--- config.mk ---
export PLATFORM = ihp-sg13g2
export DESIGN_NAME = counter_reg_arbiter
export DESIGN_NICKNAME = d
export VERILOG_FILES = /design/src/rtl/counter_regs_pkg.sv /design/src/rtl/rr_arb2.sv /design/src/rtl/counter_reg_arbiter.sv
export SDC_FILE = /design/constraint.sdc
export NUM_CORES = 1
export LEC_CHECK = 0
export CORE_MARGIN = 22
export CORE_UTILIZATION = 62
export CTS_BUF_LIST = sg13g2_buf_8
export CTS_CLUSTER_DIAMETER = 200
export DETAILED_ROUTE_END_ITERATION = 6
export DONT_BUFFER_PORTS = 1
export GPL_TIMING_DRIVEN = 0
export HOLD_SLACK_MARGIN = 0.15
export PLACE_DENSITY = 0.89
export SYNTH_ARGS = -nofsm -noshare
export SYNTH_HDL_FRONTEND = slang
export SYNTH_HIERARCHICAL = 1
export SYNTH_SLANG_ARGS = --single-unit
export TNS_END_PERCENT = 50
--- constraint.sdc ---
create_clock -name clk -period 1.2 [get_ports clk]
set_input_delay 0.12 -clock clk [delete_from_list [all_inputs] [get_ports clk]]
set_output_delay 0.12 -clock clk [all_outputs]
set_load 0.05 [all_outputs]
--- src/rtl/counter_regs_pkg.sv ---
// Shared constants for the counter register block and its bus arbiter:
// register map, version word, timeout defaults and arbiter FSM encoding.
package counter_regs_pkg;

  localparam int AW_DEF      = 4;
  localparam int DW_DEF      = 32;
  localparam int TIMEOUT_DEF = 15;

  localparam logic [3:0] REG_VERSION = 4'h0;
  localparam logic [3:0] REG_START   = 4'h1;
  localparam logic [3:0] REG_WE      = 4'h2;
  localparam logic [3:0] REG_SET     = 4'h3;
  localparam logic [3:0] REG_COUNT   = 4'h4;

  localparam logic [31:0] VERSION  = 32'h2012_0911;
  localparam logic [31:0] ERR_DATA = 32'hDEAD_BEEF;

  typedef enum logic [1:0] {
    ST_IDLE  = 2'd0,
    ST_ISSUE = 2'd1,
    ST_WAIT  = 2'd2,
    ST_RESP  = 2'd3
  } arb_state_e;

endpackage

--- src/rtl/rr_arb2.sv ---
// Two-way round-robin picker: a lone request wins outright, a tie goes to
// the requester that was not granted last time. Purely combinational.
module rr_arb2 (
  input  logic [1:0] req,
  input  logic       last,
  output logic [1:0] gnt
);

  // one-hot grant selection
  always_comb begin
    gnt = 2'b00;
    case (req)
      2'b01:   gnt = 2'b01;
      2'b10:   gnt = 2'b10;
      2'b11:   gnt = last ? 2'b01 : 2'b10;
      default: gnt = 2'b00;
    endcase
  end

endmodule

--- src/rtl/counter_reg_arbiter.sv ---
// Shares the counter register bus between the JTAG bridge (m0) and the host
// bridge (m1): round-robin, one outstanding transaction, slave-ack timeout.
module counter_reg_arbiter
  import counter_regs_pkg::*;
#(
  parameter int              AW       = AW_DEF,
  parameter int              DW       = DW_DEF,
  parameter int              TIMEOUT  = TIMEOUT_DEF,
  parameter logic [DW-1:0]   ERR_DATA = counter_regs_pkg::ERR_DATA
) (
  input  logic          clk,
  input  logic          rst_n,
  input  logic          m0_req,
  input  logic          m0_we,
  input  logic [AW-1:0] m0_addr,
  input  logic [DW-1:0] m0_wdata,
  output logic          m0_ack,
  output logic          m0_err,
  output logic [DW-1:0] m0_rdata,
  input  logic          m1_req,
  input  logic          m1_we,
  input  logic [AW-1:0] m1_addr,
  input  logic [DW-1:0] m1_wdata,
  output logic          m1_ack,
  output logic          m1_err,
  output logic [DW-1:0] m1_rdata,
  output logic          s_req,
  output logic          s_we,
  output logic [AW-1:0] s_addr,
  output logic [DW-1:0] s_wdata,
  input  logic          s_ack,
  input  logic [DW-1:0] s_rdata
);

  localparam int TW = $clog2(TIMEOUT + 1);

  arb_state_e    state_r;
  arb_state_e    state_nxt_s;
  logic [1:0]    gnt_s;
  logic          grant_r;
  logic          last_r;
  logic [TW-1:0] tmo_r;
  logic          done_s;
  logic          timeout_s;

  rr_arb2 u_rr_arb2 (
    .req  ({m1_req, m0_req}),
    .last (last_r),
    .gnt  (gnt_s)
  );

  // state register
  always_ff @(posedge clk or negedge rst_n) begin
    if (!rst_n) begin
      state_r <= ST_IDLE;
    end else begin
      state_r <= state_nxt_s;
    end
  end

  // next state; an s_ack outside ISSUE/WAIT is stale and ignored
  always_comb begin
    state_nxt_s = state_r;
    done_s      = 1'b0;
    timeout_s   = 1'b0;
    case (state_r)
      ST_IDLE: begin
        if (|gnt_s) begin
          state_nxt_s = ST_ISSUE;
        end else begin
          state_nxt_s = ST_IDLE;
        end
      end
      ST_ISSUE: begin
        if (s_ack) begin
          state_nxt_s = ST_RESP;
          done_s      = 1'b1;
        end else begin
          state_nxt_s = ST_WAIT;
        end
      end
      ST_WAIT: begin
        if (s_ack) begin
          state_nxt_s = ST_RESP;
          done_s      = 1'b1;
        end else if (tmo_r == TW'(TIMEOUT - 1)) begin
          state_nxt_s = ST_RESP;
          done_s      = 1'b1;
          timeout_s   = 1'b1;
        end else begin
          state_nxt_s = ST_WAIT;
        end
      end
      ST_RESP: state_nxt_s = ST_IDLE;
      default: state_nxt_s = ST_IDLE;
    endcase
  end

  // slave-side issue: latch winner's fields, pulse s_req, run timeout counter
  always_ff @(posedge clk or negedge rst_n) begin
    if (!rst_n) begin
      s_req   <= 1'b0;
      s_we    <= 1'b0;
      s_addr  <= '0;
      s_wdata <= '0;
      grant_r <= 1'b0;
      last_r  <= 1'b1;
      tmo_r   <= '0;
    end else begin
      s_req <= 1'b0;
      if (state_r == ST_IDLE && (|gnt_s)) begin
        s_req   <= 1'b1;
        grant_r <= gnt_s[1];
        s_we    <= gnt_s[1] ? m1_we    : m0_we;
        s_addr  <= gnt_s[1] ? m1_addr  : m0_addr;
        s_wdata <= gnt_s[1] ? m1_wdata : m0_wdata;
        tmo_r   <= '0;
      end else if ((state_r == ST_ISSUE || state_r == ST_WAIT) && tmo_r != {TW{1'b1}}) begin
        tmo_r <= tmo_r + TW'(1);
      end
      if (state_r == ST_RESP) begin
        last_r <= grant_r;
      end
    end
  end

  // requester-side completion; only the winner's outputs change
  always_ff @(posedge clk or negedge rst_n) begin
    if (!rst_n) begin
      m0_ack   <= 1'b0;
      m0_err   <= 1'b0;
      m0_rdata <= '0;
      m1_ack   <= 1'b0;
      m1_err   <= 1'b0;
      m1_rdata <= '0;
    end else begin
      m0_ack <= 1'b0;
      m1_ack <= 1'b0;
      if (done_s && !grant_r) begin
        m0_ack   <= 1'b1;
        m0_err   <= timeout_s;
        m0_rdata <= timeout_s ? ERR_DATA : s_rdata;
      end else if (done_s && grant_r) begin
        m1_ack   <= 1'b1;
        m1_err   <= timeout_s;
        m1_rdata <= timeout_s ? ERR_DATA : s_rdata;
      end
    end
  end

endmodule

--- ihp-sg13g2_excerpts/config.mk ---
# From ihp-sg13g2/config.mk (excerpt)
# A value set with ?= is a default, which the design's own settings replace.
export DONT_USE_CELLS += \
sg13g2_lgcp_1 \
sg13g2_sighold \
sg13g2_slgcp_1 \
sg13g2_dfrbp_2
export MIN_ROUTING_LAYER    ?= Metal2
export MAX_ROUTING_LAYER    ?= Metal5
--- ihp-sg13g2_excerpts/tech.lef ---
# From ihp-sg13g2/lef/sg13g2_tech.lef (excerpt)
LAYER Metal1
  TYPE ROUTING ;
  DIRECTION HORIZONTAL ;
  PITCH 0.42 ;
  WIDTH 0.16 ;
END Metal1
LAYER Metal2
  TYPE ROUTING ;
  DIRECTION VERTICAL ;
  PITCH 0.48 ;
  WIDTH 0.20 ;
END Metal2
LAYER Metal3
  TYPE ROUTING ;
  DIRECTION HORIZONTAL ;
  PITCH 0.42 ;
  WIDTH 0.20 ;
END Metal3
LAYER Metal4
  TYPE ROUTING ;
  DIRECTION VERTICAL ;
  PITCH 0.48 ;
  WIDTH 0.20 ;
END Metal4
LAYER Metal5
  TYPE ROUTING ;
  DIRECTION HORIZONTAL ;
  PITCH 0.42 ;
  WIDTH 0.20 ;
END Metal5
# From ihp-sg13g2/lef/sg13g2_stdcell.lef (excerpt)
SITE CoreSite
  CLASS CORE ;
  SIZE 0.48 BY 3.78 ;
END CoreSite
--- ihp-sg13g2_excerpts/setRC.tcl ---
# From ihp-sg13g2/setRC.tcl (excerpt)
# Resistance in kohm and capacitance in pF, per um of wire. Final timing uses extracted values instead.
set_layer_rc -layer Metal2 -resistance 2.53519E-03 -capacitance 1.69121E-04
set_layer_rc -layer Metal3 -resistance 1.54329E-03 -capacitance 1.82832E-04
set_layer_rc -layer Metal4 -resistance 6.31424E-04 -capacitance 1.66454E-04
set_layer_rc -layer Metal5 -resistance 6.84051E-04 -capacitance 8.57431E-05
set_wire_rc -signal -resistance 2.07259E-03 -capacitance 1.73072E-04
set_wire_rc -clock -resistance 2.48603E-03 -capacitance 1.44812E-04
--- ihp-sg13g2_excerpts/cells.lib ---
/* An excerpt, not the whole library; the values are those that the flow read. Cells: for some kinds
   of gate, the type with the most total area after synthesis of run 1. Some cells of the worst
   setup path after synthesis of run 1 are included. Delay tables are given for some arcs of that
   path, cut to the rows and columns near its slews and loads. Of an arc's conditions, only those
   that set its delay on the path are kept. Other cells, attributes and tables are omitted. */
/* ihp-sg13g2/lib/sg13g2_stdcell_typ_1p20V_25C.lib */
library (sg13g2_stdcell_typ_1p20V_25C) {
  delay_model : table_lookup;
  capacitive_load_unit (1,pf);
  leakage_power_unit : "1pW";
  time_unit : "1ns";
  voltage_unit : "1V";
  nom_temperature : 25;
  nom_voltage : 1.2;
  operating_conditions (sg13g2_stdcell_typ_1p20V_25C) {
    process : 1;
    temperature : 25;
    voltage : 1.2;
  }
  lu_table_template (TIMING_DELAY_7x7ds1) {
    variable_1 : input_net_transition;
    variable_2 : total_output_net_capacitance;
  }
  cell (sg13g2_a21o_1) {
    area : 12.7008;
    pin (X) {
      direction : "output";
      function : "((A1*A2)+B1)";
      timing () {
        related_pin : "A2";
        timing_sense : positive_unate;
        timing_type : combinational;
        when : "!B1";
        cell_fall (TIMING_DELAY_7x7ds1) {
          index_1 ("0.0186, 0.0966");
          index_2 ("0.001, 0.0234");
          values ( \
            "0.100553, 0.165033", \
            "0.131804, 0.196942" \
          );
        }
      }
    }
    pin (A1) {
      direction : "input";
      capacitance : 0.00271758;
    }
    pin (A2) {
      direction : "input";
      capacitance : 0.00280734;
    }
    pin (B1) {
      direction : "input";
      capacitance : 0.00263163;
    }
  }
  cell (sg13g2_a21oi_1) {
    area : 9.072;
    cell_leakage_power : 114.477;
    pin (Y) {
      direction : "output";
      function : "!((A1*A2)+B1)";
    }
    pin (A1) {
      direction : "input";
      capacitance : 0.00301392;
    }
    pin (A2) {
      direction : "input";
      capacitance : 0.00304949;
    }
    pin (B1) {
      direction : "input";
      capacitance : 0.00287829;
    }
  }
  cell (sg13g2_and2_1) {
    area : 9.072;
    pin (X) {
      direction : "output";
      function : "(A*B)";
      timing () {
        related_pin : "B";
        timing_sense : positive_unate;
        timing_type : combinational;
        cell_rise (TIMING_DELAY_7x7ds1) {
          index_1 ("0.0966, 0.174");
          index_2 ("0.001, 0.0234, 0.039");
          values ( \
            "0.101782, 0.171414, 0.21506", \
            "0.12286, 0.19369, 0.237393" \
          );
        }
      }
    }
    pin (A) {
      direction : "input";
      capacitance : 0.00254256;
    }
    pin (B) {
      direction : "input";
      capacitance : 0.00253612;
    }
  }
  cell (sg13g2_buf_4) {
    area : 14.5152;
    pin (X) {
      direction : "output";
      function : "A";
      timing () {
        related_pin : "A";
        timing_sense : positive_unate;
        timing_type : combinational;
        cell_fall (TIMING_DELAY_7x7ds1) {
          index_1 ("0.0186, 0.0966, 0.174");
          index_2 ("0.001, 0.0936");
          values ( \
            "0.0624446, 0.126646", \
            "0.0998451, 0.165055", \
            "0.124525, 0.191821" \
          );
        }
      }
    }
    pin (A) {
      direction : "input";
      capacitance : 0.00370215;
    }
  }
  cell (sg13g2_dfrbpq_1) {
    area : 48.9888;
    cell_leakage_power : 510.516;
    pin (Q) {
      direction : "output";
      function : "IQ";
      timing () {
        related_pin : "CLK";
        timing_sense : non_unate;
        timing_type : rising_edge;
        cell_rise (TIMING_DELAY_7x7ds1) {
          index_1 ("0.0186, 0.0966");
          index_2 ("0.001, 0.0234");
          values ( \
            "0.156312, 0.221556", \
            "0.193883, 0.259702" \
          );
        }
      }
    }
    pin (CLK) {
      direction : "input";
      capacitance : 0.00276968;
    }
    pin (D) {
      direction : "input";
      capacitance : 0.00141962;
    }
    pin (RESET_B) {
      direction : "input";
      capacitance : 0.00508666;
    }
    ff (IQ,IQN) {
      clear : "RESET_B'";
      clocked_on : "CLK";
      next_state : "D";
    }
  }
  cell (sg13g2_inv_1) {
    area : 5.4432;
    cell_leakage_power : 63.0032;
    pin (Y) {
      direction : "output";
      function : "!(A)";
    }
    pin (A) {
      direction : "input";
      capacitance : 0.00286745;
    }
  }
  cell (sg13g2_nor2_1) {
    area : 7.2576;
    cell_leakage_power : 82.9235;
    pin (Y) {
      direction : "output";
      function : "!(A+B)";
    }
    pin (A) {
      direction : "input";
      capacitance : 0.00304068;
    }
    pin (B) {
      direction : "input";
      capacitance : 0.00291906;
    }
  }
  cell (sg13g2_o21ai_1) {
    area : 9.072;
    pin (Y) {
      direction : "output";
      function : "!((A1+A2)*B1)";
      timing () {
        related_pin : "A1";
        timing_sense : negative_unate;
        timing_type : combinational;
        cell_fall (TIMING_DELAY_7x7ds1) {
          index_1 ("0.0186, 0.0966");
          index_2 ("0.001, 0.0234");
          values ( \
            "0.0463427, 0.141384", \
            "0.0732122, 0.176555" \
          );
        }
      }
    }
    pin (A1) {
      direction : "input";
      capacitance : 0.00337155;
    }
    pin (A2) {
      direction : "input";
      capacitance : 0.0033406;
    }
    pin (B1) {
      direction : "input";
      capacitance : 0.00320963;
    }
  }
  cell (sg13g2_xor2_1) {
    area : 14.5152;
    pin (X) {
      direction : "output";
      function : "(A^B)";
      timing () {
        related_pin : "B";
        timing_sense : positive_unate;
        timing_type : combinational;
        when : "!A";
        cell_rise (TIMING_DELAY_7x7ds1) {
          index_1 ("0.0186, 0.0966");
          index_2 ("0.001, 0.0234, 0.039");
          values ( \
            "0.0748588, 0.203347, 0.292217", \
            "0.106176, 0.236836, 0.326459" \
          );
        }
      }
    }
    pin (A) {
      direction : "input";
      capacitance : 0.00574527;
    }
    pin (B) {
      direction : "input";
      capacitance : 0.00513561;
    }
  }
}
Cells and area after synthesis of run 1, for the excerpt's cell types
Cells by type
  dfrbpq_1: number 114, area 5584.7 um2
  a21oi_1: number 78, area 707.6 um2
  nor2_1: number 65, area 471.7 um2
  inv_1: number 62, area 337.5 um2
  o21ai_1: number 14, area 127.0 um2
  a21o_1: number 9, area 114.3 um2
  buf_4: number 7, area 101.6 um2
  and2_1: number 4, area 36.3 um2
  xor2_1: number 1, area 14.5 um2
  types not in the excerpt (15): number 148, area 1420.7 um2
  all cells: number 502, area 8916.0 um2

Cell delays on the worst setup path before layout of run 1
OpenSTA, ideal clock, no wires.
Start of the path
  kind: register to register
  launch clock arrival: 0.0000 ns
Arcs
  dfrbpq_1: pins CLK to Q, edges rise to rise, slew at the input 0.0000 ns, fanout 5, load 0.0172 pF, cell delay 0.1946 ns
  xor2_1: pins B to X, edges rise to rise, slew at the input 0.0795 ns, fanout 6, load 0.0158 pF, cell delay 0.1854 ns
  and2_1: pins B to X, edges rise to rise, slew at the input 0.1588 ns, fanout 1, load 0.0039 pF, cell delay 0.1277 ns
  buf_4: pins A to X, edges rise to rise, slew at the input 0.0331 ns, fanout 10, load 0.0276 pF, cell delay 0.1004 ns
  o21ai_1: pins A1 to Y, edges rise to fall, slew at the input 0.0449 ns, fanout 1, load 0.0036 pF, cell delay 0.0665 ns
  buf_4: pins A to X, edges fall to fall, slew at the input 0.0502 ns, fanout 7, load 0.0266 pF, cell delay 0.0954 ns
  buf_8: pins A to X, edges fall to fall, slew at the input 0.0359 ns, fanout 10, load 0.0290 pF, cell delay 0.0812 ns
  a21o_1: pins A2 to X, edges fall to fall, slew at the input 0.0270 ns, fanout 1, load 0.0014 pF, cell delay 0.1051 ns
End of the path
  data arrival time: 0.9564 ns
  data required time: 1.0806 ns
  slack: 0.1242 ns

==> results of run 1 <==
-- power by group --
part | total [W] | switching (W) | internal [W]
sequential | 0.0113 | 0.00372 | 0.00755
clock | 0.00457 | 0.00155 | 0.00302
combinational | 0.00484 | 0.00257 | 0.00226
total | 0.0207 | 0.00785 | 0.0128
-- cells in the final DEF (no fill, tap or decap), types with 2 or more instances in the layout --
master,n
a21o_1,9
a21oi_1,68
a21oi_2,10
a22oi_1,48
and2_1,3
and3_1,8
buf_1,37
buf_16,6
buf_2,17
buf_4,11
buf_8,75
dfrbpq_1,111
dfrbpq_2,3
dlygate4sd3_1,107
inv_1,74
inv_2,3
nand2_1,5
nand2b_1,3
nand3_1,10
nor2_1,53
nor2_2,12
nor2b_1,37
nor3_2,2
o21ai_1,14
-- flip-flops by register name, indices dropped and copies added, names as in the netlist, 2 cells and up --
register  cells
m0_rdata     32
m1_rdata     32
s_wdata      32
s_addr        4
tmo_r         4
state_r       2
-- layer usage --
| layer | track usage | vias to the layer above | wire (µm) |
|---|---|---|---|
| Metal2 | 0.371 | 2729 | 15900 |
| Metal3 | 0.202 | 613 | 13100 |
| Metal1 | - | 2227 | - |
| Metal4 | 0.0313 | 32 | 5170 |
| Metal5 | 0.000666 | - | 137 |
-- final timing paths --
check                           cells after the start  slack [ns]           end   start
min in group clk                                    4        0.27    s_wdata[5]  m0_req
worst max register to register                     11       -0.11   s_wdata[27]  last_r
worst max-delay path                               11       -0.11   s_wdata[27]  last_r
worst min register to register                      2        0.34        last_r  last_r
worst min-delay path                                0       -0.07   s_wdata[30]   rst_n
max in group asynchronous                           0        1.17  m0_rdata[28]   rst_n
-- metrics by stage --
| step | worst slack, ns | hold WS [ns] | util | cell area, µm² | std cells |
|---|---|---|---|---|---|
| 6_report | -0.113 | -0.0651 | 0.940 | 13200 | 734 |
| 5_1_grt | -0.173 | -0.0573 | 0.940 | 13200 | 734 |
| 4_1_cts | -0.00190 | -0.0278 | 0.885 | 12400 | 711 |
| 3_5_place_dp | -0.384 | 0.230 | 0.653 | 9140 | 533 |
| 3_3_place_gp | -0.0721 | 0.228 | 0.637 | 8920 | 502 |
| 2_1_floorplan | 0.124 | 0.217 | - | 8920 | 502 |
-- cell families (layout without fill, tap and decap cells) --
logic type      after synthesis  count (layout)  synth area share
simple gates                140             140             0.132
xor+xnor                      1               1           0.00163
buf+inv                      98             330            0.0749
compound gates              149             149             0.165
flops                       114             114             0.626
-- final cells by class --
| class | count | share of cell area |
|---|---|---|
| Sequential cell | 114 | 0.424 |
| Clock buffer | 49 | 0.0878 |
| Clock inverter | 14 | 0.00579 |
| Buffer | 35 | 0.0354 |
| Inverter | 63 | 0.0265 |
| Multi-Input combinational cell | 290 | 0.211 |
| Timing Repair Buffer | 169 | 0.209 |
-- what timing repair did --
| item | in CTS | in global routing |
|---|---|---|
| gates resized for setup | 53 | 89 |
| setup buffers | 8 | 20 |
| endpoints found under the setup margin | 108 | 102 |
| endpoints found under the hold margin | 217 | 114 |
| pin swaps | 5 | 31 |
==> summary.txt, run 1 <==
Final layout
  – Area Overhead vs Synth: 47.7%
  – Area of the multi-input gates: 2780 µm²
  – # diodes: 0
  – Ratio of cells with drive above 1 in the final layout: 0.192
  – # nets final: 833
  – Fillers: 226
  – Reg area: 5590 µm²

Clock network
  – CTS tree: done
  – CTS Root Cell: buf_8
  – CTS buffer count: 49
  – # hold bufs at CTS: 107
  – Clk pin slew, worst setup/hold paths: 0.03 ns
  – Clock buffer depth: 3
  – H-tree levels: 5
  – Clock sinks: 114
  – Clock insertion delay at the later pin of the skew report: 0.30 ns

GRT
  – First-pass GRT wire length: 41800 µm
  – Global Route Usage Sum: 0.145
  – GRT Residual Overflow: 0
  – Largest net degree at the start of global routing: 115
  – Vias in the first global route: 4981
  – Initial antenna violation count: 0

Setup path
  – Critical path required time: 1.36 ns
  – Crit Path Max Fanout: 8
  – Highest-delay cell along the critical path: dfrbpq_1
  – Critical Path Start Type: flip-flop
  – Setup Crit Path Kind: reg2reg
  – Worst path top cell family by delay: simple AND/OR/NAND/NOR gates
  – Crit-path cells: inv_2 -> nand2b_1 -> and2_1 -> nor2_2 -> nor3_2 -> buf_2 -> buf_2 -> buf_8 -> buf_8 -> nor2_1 -> a21oi_1
  – Worst setup EP type: flip-flop
  – Max stage delay on crit path: 0.21 ns
  – Buf/Inv on CP: 5
  – Crit path DAT: 1.47 ns

Yosys
  – Top-area cell type share of the netlist area: 0.626
  – Cell with the most instances after synthesis: dfrbpq_1
  – Mapped Area: 8920 µm²
  – Sequential fraction of the synthesis area: 0.626
  – Synth Register Bits: 114
  – Syn Nets: 613
  – Synth Warn #: 4
  – Avg Cell Area, Syn: 17.8 µm²
  – Top cells by count, synth: dfrbpq_1, a21oi_1, nor2_1
  – Main synth FF type: dfrbpq_1
  – Largest area contributor in the netlist: dfrbpq_1
  – Area contributors post-synth: dfrbpq_1, a21oi_1, a22oi_1, nor2_1, inv_1
  – Yosys cell types: 24
  – Mapped Cells: 502

Route
  – Final wirelength: 34400 µm
  – Avg Vias per Cell: 7.63
  – Wire per inst: 46.8 µm
  – Post-route ant nets: 0
  – Via count: 5601
  – Post-route DRC: 0
  – Number of detailed-route iterations in the first pass: 5
  – DR iter-0 viols: 562

Die
  – Die X: 164 µm
  – Die area: 26900 µm²
  – Ports: 217
  – Die Y: 164 µm
  – Rows: 31
  – Total core area: 14000 µm²
  – Initial Utilization: 0.637
  – Tap cells: 0

Timing
  – Final Max Tran Viols: 0
  – Hold slack: -0.0651 ns
  – Slew HR: 0.877
  – Tcrit/Tclk final: 1.09
  – Max-fanout violation count: 1
  – RSZ-0062 raised after global routing: yes
  – Setup violators final: 57
  – Final min period: 1.31 ns
  – Maximum clock rate: 0.762 GHz
  – Final hold vios: 51
  – Slew of the pin with the lowest slew margin: 0.307 ns
  – Setup ws final: -0.113 ns
  – TNS Setup: -1.48 ns
  – Clk_skew: 0.00944 ns

Worst hold path
  – Hold Crit Class: in2async

Power and ir drop
  – Max VDD drop: 26.9 mV
  – PwrDens: 1570 nW/µm²
  – Power Total: 0.0207 W
  – Lkg Pwr: 233 nW

Place
  – Port Buf Inserts: 0
  – Post-detail-place hpwl: 16800 µm
  – GPL Wtd Cong: 0.642

Job
  – Max cap viols: 0

Outcome
  – Failing checks: hold timing, fanout limit, setup timing
  – Status: finished, violations left
Power figures use the tool's default switching activity.
==> inputs of run 2 (changes only) <==
--- a/config.mk
+++ b/config.mk
@@ -6,14 +6,15 @@
 export NUM_CORES = 1
 export LEC_CHECK = 0
 export CORE_MARGIN = 22
-export CORE_UTILIZATION = 62
+export CORE_UTILIZATION = 60
 export CTS_BUF_LIST = sg13g2_buf_8
 export CTS_CLUSTER_DIAMETER = 200
 export DETAILED_ROUTE_END_ITERATION = 6
 export DONT_BUFFER_PORTS = 1
 export GPL_TIMING_DRIVEN = 0
 export HOLD_SLACK_MARGIN = 0.15
-export PLACE_DENSITY = 0.89
+export PLACE_DENSITY = 0.86
+export SLEW_MARGIN = 20
 export SYNTH_ARGS = -nofsm -noshare
 export SYNTH_HDL_FRONTEND = slang
 export SYNTH_HIERARCHICAL = 1
==> summary.txt, run 2 (same netlist as run 1, synthesis figures left out) <==
Power and ir drop
  – Clock power frac: 0.226 (+0.005)
  – Comb pwr share: 0.209 (-0.025)
  – Lkg Pwr: 275 nW (+18%)
  – PwrDens: 1550 nW/µm² (-1.3%)
  – Net Sw Power: 0.00739 W (-5.8%)
  – Register share of total power: 0.564 (+0.019)
  – Net Sw Frac: 0.372 (-0.00726)
  – Internal power: 0.0125 W (-2.8%)
  – Max VDD drop: 18.8 mV (-30%)
  – Power Total: 0.0199 W (-3.9%)

GRT
  – Vias in the first global route: 5018 (+0.74%)
  – Global Route Usage Sum: 0.141 (-0.00342)
  – GRT Residual Overflow: 0 (unchanged)
  – Initial antenna violation count: 0 (unchanged)
  – Largest net degree at the start of global routing: 115 (unchanged)
  – First-pass GRT wire length: 42300 µm (+1.1%)

Setup path
  – Crit path DAT: 1.40 ns (-0.07 ns)
  – Crit-path most repeated cell: buf_1
  – Setup Crit Path Kind: reg2reg
  – R2R depth: 8 (-3)
  – Crit Path Max Fanout: 8 (unchanged)
  – Buf/Inv on CP: 4 (-1)
  – Critical Path Start Type: flip-flop
  – Reg2reg start: last_r
  – Crit-path cells: inv_2 -> a21oi_2 -> buf_1 -> buf_1 -> buf_1 -> nor2b_1 -> a21oi_1 -> a21oi_1
  – Critical path required time: 1.36 ns (about the same)
  – Worst setup EP type: flip-flop
  – Max stage delay on crit path: 0.21 ns (about the same)
  – RR Endpoint: s_wdata[0]
  – Register-to-register setup slack: -0.04 ns (+0.07 ns)
  – Highest-delay cell along the critical path: buf_1
  – Worst path top cell family by delay: buffers and inverters

Route
  – Metal4 wire length: 4140 µm (-20%)
  – Via count: 5238 (-6.5%)
  – Post-route ant nets: 0 (unchanged)
  – DR iter-0 viols: 560 (-0.36%)
  – Max Used Layer: Metal5
  – Avg Vias per Cell: 7.24 (-5.1%)
  – Final wirelength: 31300 µm (-9.0%)
  – Number of detailed-route iterations in the first pass: 5 (unchanged)
  – WL Metal2: 14700 µm (-7.5%)
  – DR WL Metal3: 12300 µm (-6.6%)
  – Wire per inst: 43.2 µm (-7.6%)
  – Post-route DRC: 0 (unchanged)

Final layout
  – # diodes: 0 (unchanged)
  – Commonest non-fill, non-tap cell in the layout: dfrbpq_1
  – Area Overhead vs Synth: 43.8%
  – Commonest cells after routing, fill and taps aside: dfrbpq_1, dlygate4sd3_1, inv_1
  – Finished Layout Cells: 723 (-1.5%)
  – # nets final: 822 (-1.3%)
  – Ratio of cells with drive above 1 in the final layout: 0.181 (-0.0109)
  – Leading registers by flop count: m0_rdata: 32 flops, m1_rdata: 32 flops, s_wdata: 32 flops

Place
  – Setup Slack @ Placement: -0.395 ns (-0.0106 ns)
  – DP Cell Count: 534 (+0.19%)
  – Port Buf Inserts: 0 (unchanged)
  – GPL Wtd Cong: 0.643 (+0.27%)
  – Post-detail-place hpwl: 16200 µm (-3.5%)

Outcome
  – Status: finished, violations left
  – Failing checks: hold timing, fanout limit, setup timing

Timing
  – Slew HR: 0.881 (+0.00311)
  – Setup violators final: 2 (-96%)
  – Max-fanout violation count: 1 (unchanged)
  – Maximum clock rate: 0.805 GHz (+5.7%)
  – Setup ws final: -0.0417 ns (+0.0713 ns)
  – Clk_skew: 0.00871 ns (-0.000724 ns)
  – Final min period: 1.24 ns (-0.0713 ns)
  – Final Max Tran Viols: 0 (unchanged)
  – RSZ-0062 raised after global routing: yes
  – Final hold vios: 94 (+84%)
  – Slew of the pin with the lowest slew margin: 0.300 ns (-0.00780 ns)
  – Hold slack: -0.0635 ns (+0.00165 ns)
  – Tcrit/Tclk final: 1.03 (-0.0594)

Clock network
  – Clock sinks: 114 (unchanged)
  – CTS Root Cell: buf_8
  – # hold bufs at CTS: 107 (unchanged)
  – Clock buffer depth: 3 (unchanged)
  – CTS tree: done
  – CTS buffer count: 49 (unchanged)
  – Clk pin slew, worst setup/hold paths: 0.03 ns (about the same)
  – H-tree levels: 5 (unchanged)
  – Clock insertion delay at the later pin of the skew report: 0.30 ns (about the same)

Die
  – Initial Utilization: 0.607 (-0.0297)
  – Die X: 166 µm (+1.2%)
  – Die Y: 166 µm (+1.2%)
  – Total core area: 14700 µm² (+4.9%)
  – Die area: 27500 µm² (+2.4%)
  – Rows: 32 (+3.2%)
  – Ports: 217 (unchanged)
  – Tap cells: 0 (unchanged)

Job
  – Max cap viols: 0 (unchanged)

Worst hold path
  – Hold Crit Class: in2async
## run 2: cell types whose count changed in the layout (fill, tap and decap cells not counted), sizes merged
cell,before,now
buf,146,135
## run 2: layout make-up
cell class	instances	area, µm²
plain buffers	34	401
clock buffers	49	1160
clock inverters	14	76.2
fillers	369	1870
inverters	63	356
multi-input cells	290	2760
flip-flops and latches	114	5590
repair buffers	159	2480
## run 2: per-layer routing
| layer | track usage | vias to the layer above |
|---|---|---|
| Metal2 | 0.357 | 2537 |
| Metal1 | - | 2208 |
| Metal3 | 0.195 | 467 |
| Metal4 | 0.0391 | 26 |
| Metal5 | 0 | - |
## run 2: power groups by stage
stage | combinational [W] | clock (W) | sequential, W
detailed placement | 0.00274 | 0 | 0.0111
finish | 0.00416 | 0.00450 | 0.0112
global route | 0.00446 | 0.00467 | 0.0113
CTS | 0.00326 | 0.00439 | 0.0111
global placement | 0.00236 | 0 | 0.0111
floorplan | 0.00194 | 0 | 0.0106
## run 2: how the worst max path moves through the flow
stage / start / end / slack (ns) / cells past startpoint
finish: last_r / s_wdata[0] / -0.04 / 8
global route: last_r / s_wdata[0] / -0.08 / 8
CTS: last_r / s_wdata[26] / 0.003 / 11
floorplan: state_r[0] / m0_rdata[17] / 0.12 / 7
detailed placement: state_r[0] / m0_rdata[24] / -0.39 / 9
global placement: state_r[0] / m0_rdata[18] / -0.07 / 5
## run 2: worst reg2reg max path: cells and delay by family (launching register included)
kind,cells,stage delay (ns)
simple gates,1,0.08
flops,1,0.19
buf+inv,4,0.50
compound gates,3,0.33
## run 2: timing repair
action,CTS,global route
endpoints found under the setup margin,107,92
resized for setup,53,68
hold endpoints to repair,217,86
pin swaps,5,15
setup buffers,5,13
## run 2: per-stage QoR
step	util	TNS, ns	area, µm²
6_report	0.873	-0.0811	12800
5_1_grt	0.873	-0.780	12800
4_1_cts	0.842	0	12400
3_5_place_dp	0.623	-26.78	9150
3_3_place_gp	0.607	-2.85	8920
2_1_floorplan	-	0	8920
==> inputs of run 3 (changes only) <==
--- a/config.mk
+++ b/config.mk
@@ -8,7 +8,7 @@
 export CORE_MARGIN = 22
 export CORE_UTILIZATION = 60
 export CTS_BUF_LIST = sg13g2_buf_8
-export CTS_CLUSTER_DIAMETER = 200
+export CTS_CLUSTER_DIAMETER = 150
 export DETAILED_ROUTE_END_ITERATION = 6
 export DONT_BUFFER_PORTS = 1
 export GPL_TIMING_DRIVEN = 0
==> constraint.sdc (replaced) <==
create_clock -name clk -period 1.59 [get_ports clk]
set_input_delay 0.159 -clock clk [delete_from_list [all_inputs] [get_ports clk]]
set_output_delay 0.159 -clock clk [all_outputs]
set_load 0.05 [all_outputs]
==> summary.txt, run 3 (same netlist as run 1, synthesis figures left out) <==
Setup path
  – Setup Crit Path Kind: reg2reg
  – Max stage delay on crit path: 0.21 ns (about the same)
  – Crit Path Max Fanout: 8 (unchanged)
  – Reg2reg start: state_r[0]
  – Crit path DAT: 1.65 ns (+0.25 ns)
  – RR Endpoint: m0_rdata[15]
  – Crit-path cells: xor2_1 -> and2_1 -> buf_4 -> buf_1 -> o21ai_1 -> buf_4 -> buf_4 -> buf_1 -> a22oi_1
  – Critical Path Start Type: flip-flop
  – Buf/Inv on CP: 5 (+1)
  – Worst setup EP type: flip-flop
  – Critical path required time: 1.74 ns (+0.38 ns)
  – R2R depth: 9 (+1)
  – Highest-delay cell along the critical path: dfrbpq_1
  – Register-to-register setup slack: 0.1 ns (+0.14 ns)
  – Worst path top cell family by delay: buffers and inverters
  – Crit-path most repeated cell: buf_4
  – Levels on crit path: 9 (+1)

Power and ir drop
  – Comb pwr share: 0.174 (-0.035)
  – Register share of total power: 0.590 (+0.026)
  – Net Sw Frac: 0.368 (-0.00465)
  – Max VDD drop: 16.8 mV (-10%)
  – Lkg Pwr: 292 nW (+6.5%)
  – PwrDens: 1170 nW/µm² (-25%)
  – Clock power frac: 0.236 (+0.010)
  – Net Sw Power: 0.00523 W (-29%)
  – Internal power: 0.00900 W (-28%)

Clock network
  – Clock buffer depth: 3 (unchanged)
  – Clock sinks: 114 (unchanged)
  – CTS tree: done
  – Clock insertion delay at the later pin of the skew report: 0.29 ns (about the same)
  – Clk pin slew, worst setup/hold paths: 0.03 ns (about the same)
  – CTS Root Cell: buf_8
  – CTS buffer count: 49 (unchanged)
  – H-tree levels: 5 (unchanged)
  – # hold bufs at CTS: 107 (unchanged)

Final layout
  – Area Overhead vs Synth: 36.4%
  – Commonest non-fill, non-tap cell in the layout: dfrbpq_1
  – Commonest cells after routing, fill and taps aside: dfrbpq_1, dlygate4sd3_1, a21oi_1
  – Ratio of cells with drive above 1 in the final layout: 0.0919 (-0.0893)
  – Fillers: 438 (+19%)
  – # diodes: 0 (unchanged)
  – Leading registers by flop count: m0_rdata: 32 flops, m1_rdata: 32 flops, s_wdata: 32 flops
  – Post-route cell area: 12200 µm² (-5.1%)
  – # nets final: 806 (-1.9%)

Route
  – Post-route ant nets: 0 (unchanged)
  – Number of detailed-route iterations in the first pass: 4 (-1)
  – Post-route DRC: 0 (unchanged)
  – Final wirelength: 28000 µm (-11%)
  – Avg Vias per Cell: 6.97 (-3.8%)
  – Via count: 4928 (-5.9%)
  – Wire per inst: 39.6 µm (-8.5%)
  – DR iter-0 viols: 306 (-45%)

Timing
  – Final Max Tran Viols: 0 (unchanged)
  – Setup violators final: 0 (-2)
  – Slew HR: 0.887 (+0.00646)
  – Clk_skew: 0.00667 ns (-0.00204 ns)
  – Tcrit/Tclk final: 0.939 (-0.0960)
  – Hold slack: -0.0303 ns (+0.0332 ns)
  – Max-fanout violation count: 1 (unchanged)
  – Final min period: 1.49 ns (+0.251 ns)
  – Slew of the pin with the lowest slew margin: 0.283 ns (-0.0162 ns)
  – Final hold vios: 51 (-46%)
  – RSZ-0062 raised after global routing: no
  – Maximum clock rate: 0.670 GHz (-17%)

Outcome
  – Status: finished, violations left
  – Failing checks: hold timing, fanout limit

Job
  – Max cap viols: 0 (unchanged)

Die
  – Rows: 32 (unchanged)
  – Die X: 166 µm (unchanged)
  – Die area: 27500 µm² (unchanged)
  – Tap cells: 0 (unchanged)
  – Total core area: 14700 µm² (unchanged)
  – Ports: 217 (unchanged)
  – Initial Utilization: 0.607 (unchanged)
  – Die Y: 166 µm (unchanged)

Place
  – Port Buf Inserts: 0 (unchanged)
  – GPL Wtd Cong: 0.643 (unchanged)
  – Placement Cell Area: 9150 µm² (unchanged)
  – Post-detail-place hpwl: 16200 µm (unchanged)

Worst hold path
  – Hold Crit Class: in2async

GRT
  – GRT Residual Overflow: 0 (unchanged)
  – First-pass GRT wire length: 40500 µm (-4.3%)
  – Global Route Usage Sum: 0.134 (-0.00711)
  – Initial antenna violation count: 0 (unchanged)
  – Vias in the first global route: 4888 (-2.6%)
  – Largest net degree at the start of global routing: 115 (unchanged)
-- run 3: cell types whose count changed in the layout (fill, tap and decap cells not counted), moves of 2 or more --
cell,delta
a21oi_1,+6
a21oi_2,-6
buf_1,+22
buf_16,-2
buf_2,-11
buf_4,-8
buf_8,-17
dfrbpq_1,+5
dfrbpq_2,-5
inv_1,+2
inv_4,-2
nor2_1,+12
nor2_2,-12
-- run 3: layout make-up --
type | count | area (µm²) | share of cell area
buffer | 35 | 323 | 0.0265
clock buffer | 49 | 1160 | 0.0950
clock inverter | 14 | 76.2 | 0.00626
inverter | 63 | 345 | 0.0283
multi-input combinational | 290 | 2670 | 0.220
sequential | 114 | 5580 | 0.459
timing repair buffer | 142 | 2010 | 0.165
-- run 3: per-layer routing --
metal / up-vias / wire [µm] / GRT usage
Metal3: 356 / 11800 / 0.195
Metal2: 2388 / 13500 / 0.343
Metal5: - / 95 / 0.00114
Metal4: 10 / 2570 / 0.0184
Metal1: 2174 / - / -
-- run 3: power by group through the flow --
stage | Combinational [W] | Sequential [W] | Clock [W]
detailed placement | 0.00206 | 0.00839 | 0
finish | 0.00248 | 0.00840 | 0.00335
CTS | 0.00227 | 0.00839 | 0.00331
floorplan | 0.00146 | 0.00804 | 0
global route | 0.00271 | 0.00851 | 0.00351
global placement | 0.00178 | 0.00838 | 0
-- run 3: worst max path at each step --
stage | slack (ns) | endpoint | startpoint
finish | 0.1 | m0_rdata[15] | state_r[0]
CTS | 0.03 | s_wdata[9] | last_r
floorplan | 0.51 | m0_rdata[17] | state_r[0]
global placement | 0.32 | m0_rdata[18] | state_r[0]
global route | 0.006 | m1_rdata[30] | state_r[0]
detailed placement | -0.005 | m0_rdata[24] | state_r[0]
-- run 3: stage by stage --
stage / setup slack [ns] / std cells / utilization / setup TNS (ns) / power (W)
global placement: 0.323 / 502 / 0.607 / 0 / 0.0102
floorplan: 0.514 / 502 / - / 0 / 0.00950
finish: 0.0974 / 707 / 0.828 / 0 / 0.0142
detailed placement: -0.00488 / 534 / 0.623 / -0.0127 / 0.0105
CTS: 0.0289 / 705 / 0.826 / 0 / 0.0140
global route: 0.00553 / 707 / 0.828 / 0 / 0.0147
-- run 3: what timing repair did --
item	CTS	global route
gates resized for setup	0	6
pin swaps	1	0
hold endpoints to repair	217	114
setup endpoints to repair	3	52
setup buffers	1	0
-- run 3: worst register-to-register path, delay by kind of cell (launching register included) --
kind	cells	stage delay (ns)
DFF	1	0.21
and+or+nand+nor	1	0.10
AOI/OAI and AO/OA	2	0.27
buffers and inverters	5	0.66
xor gates and xnor gates	1	0.13
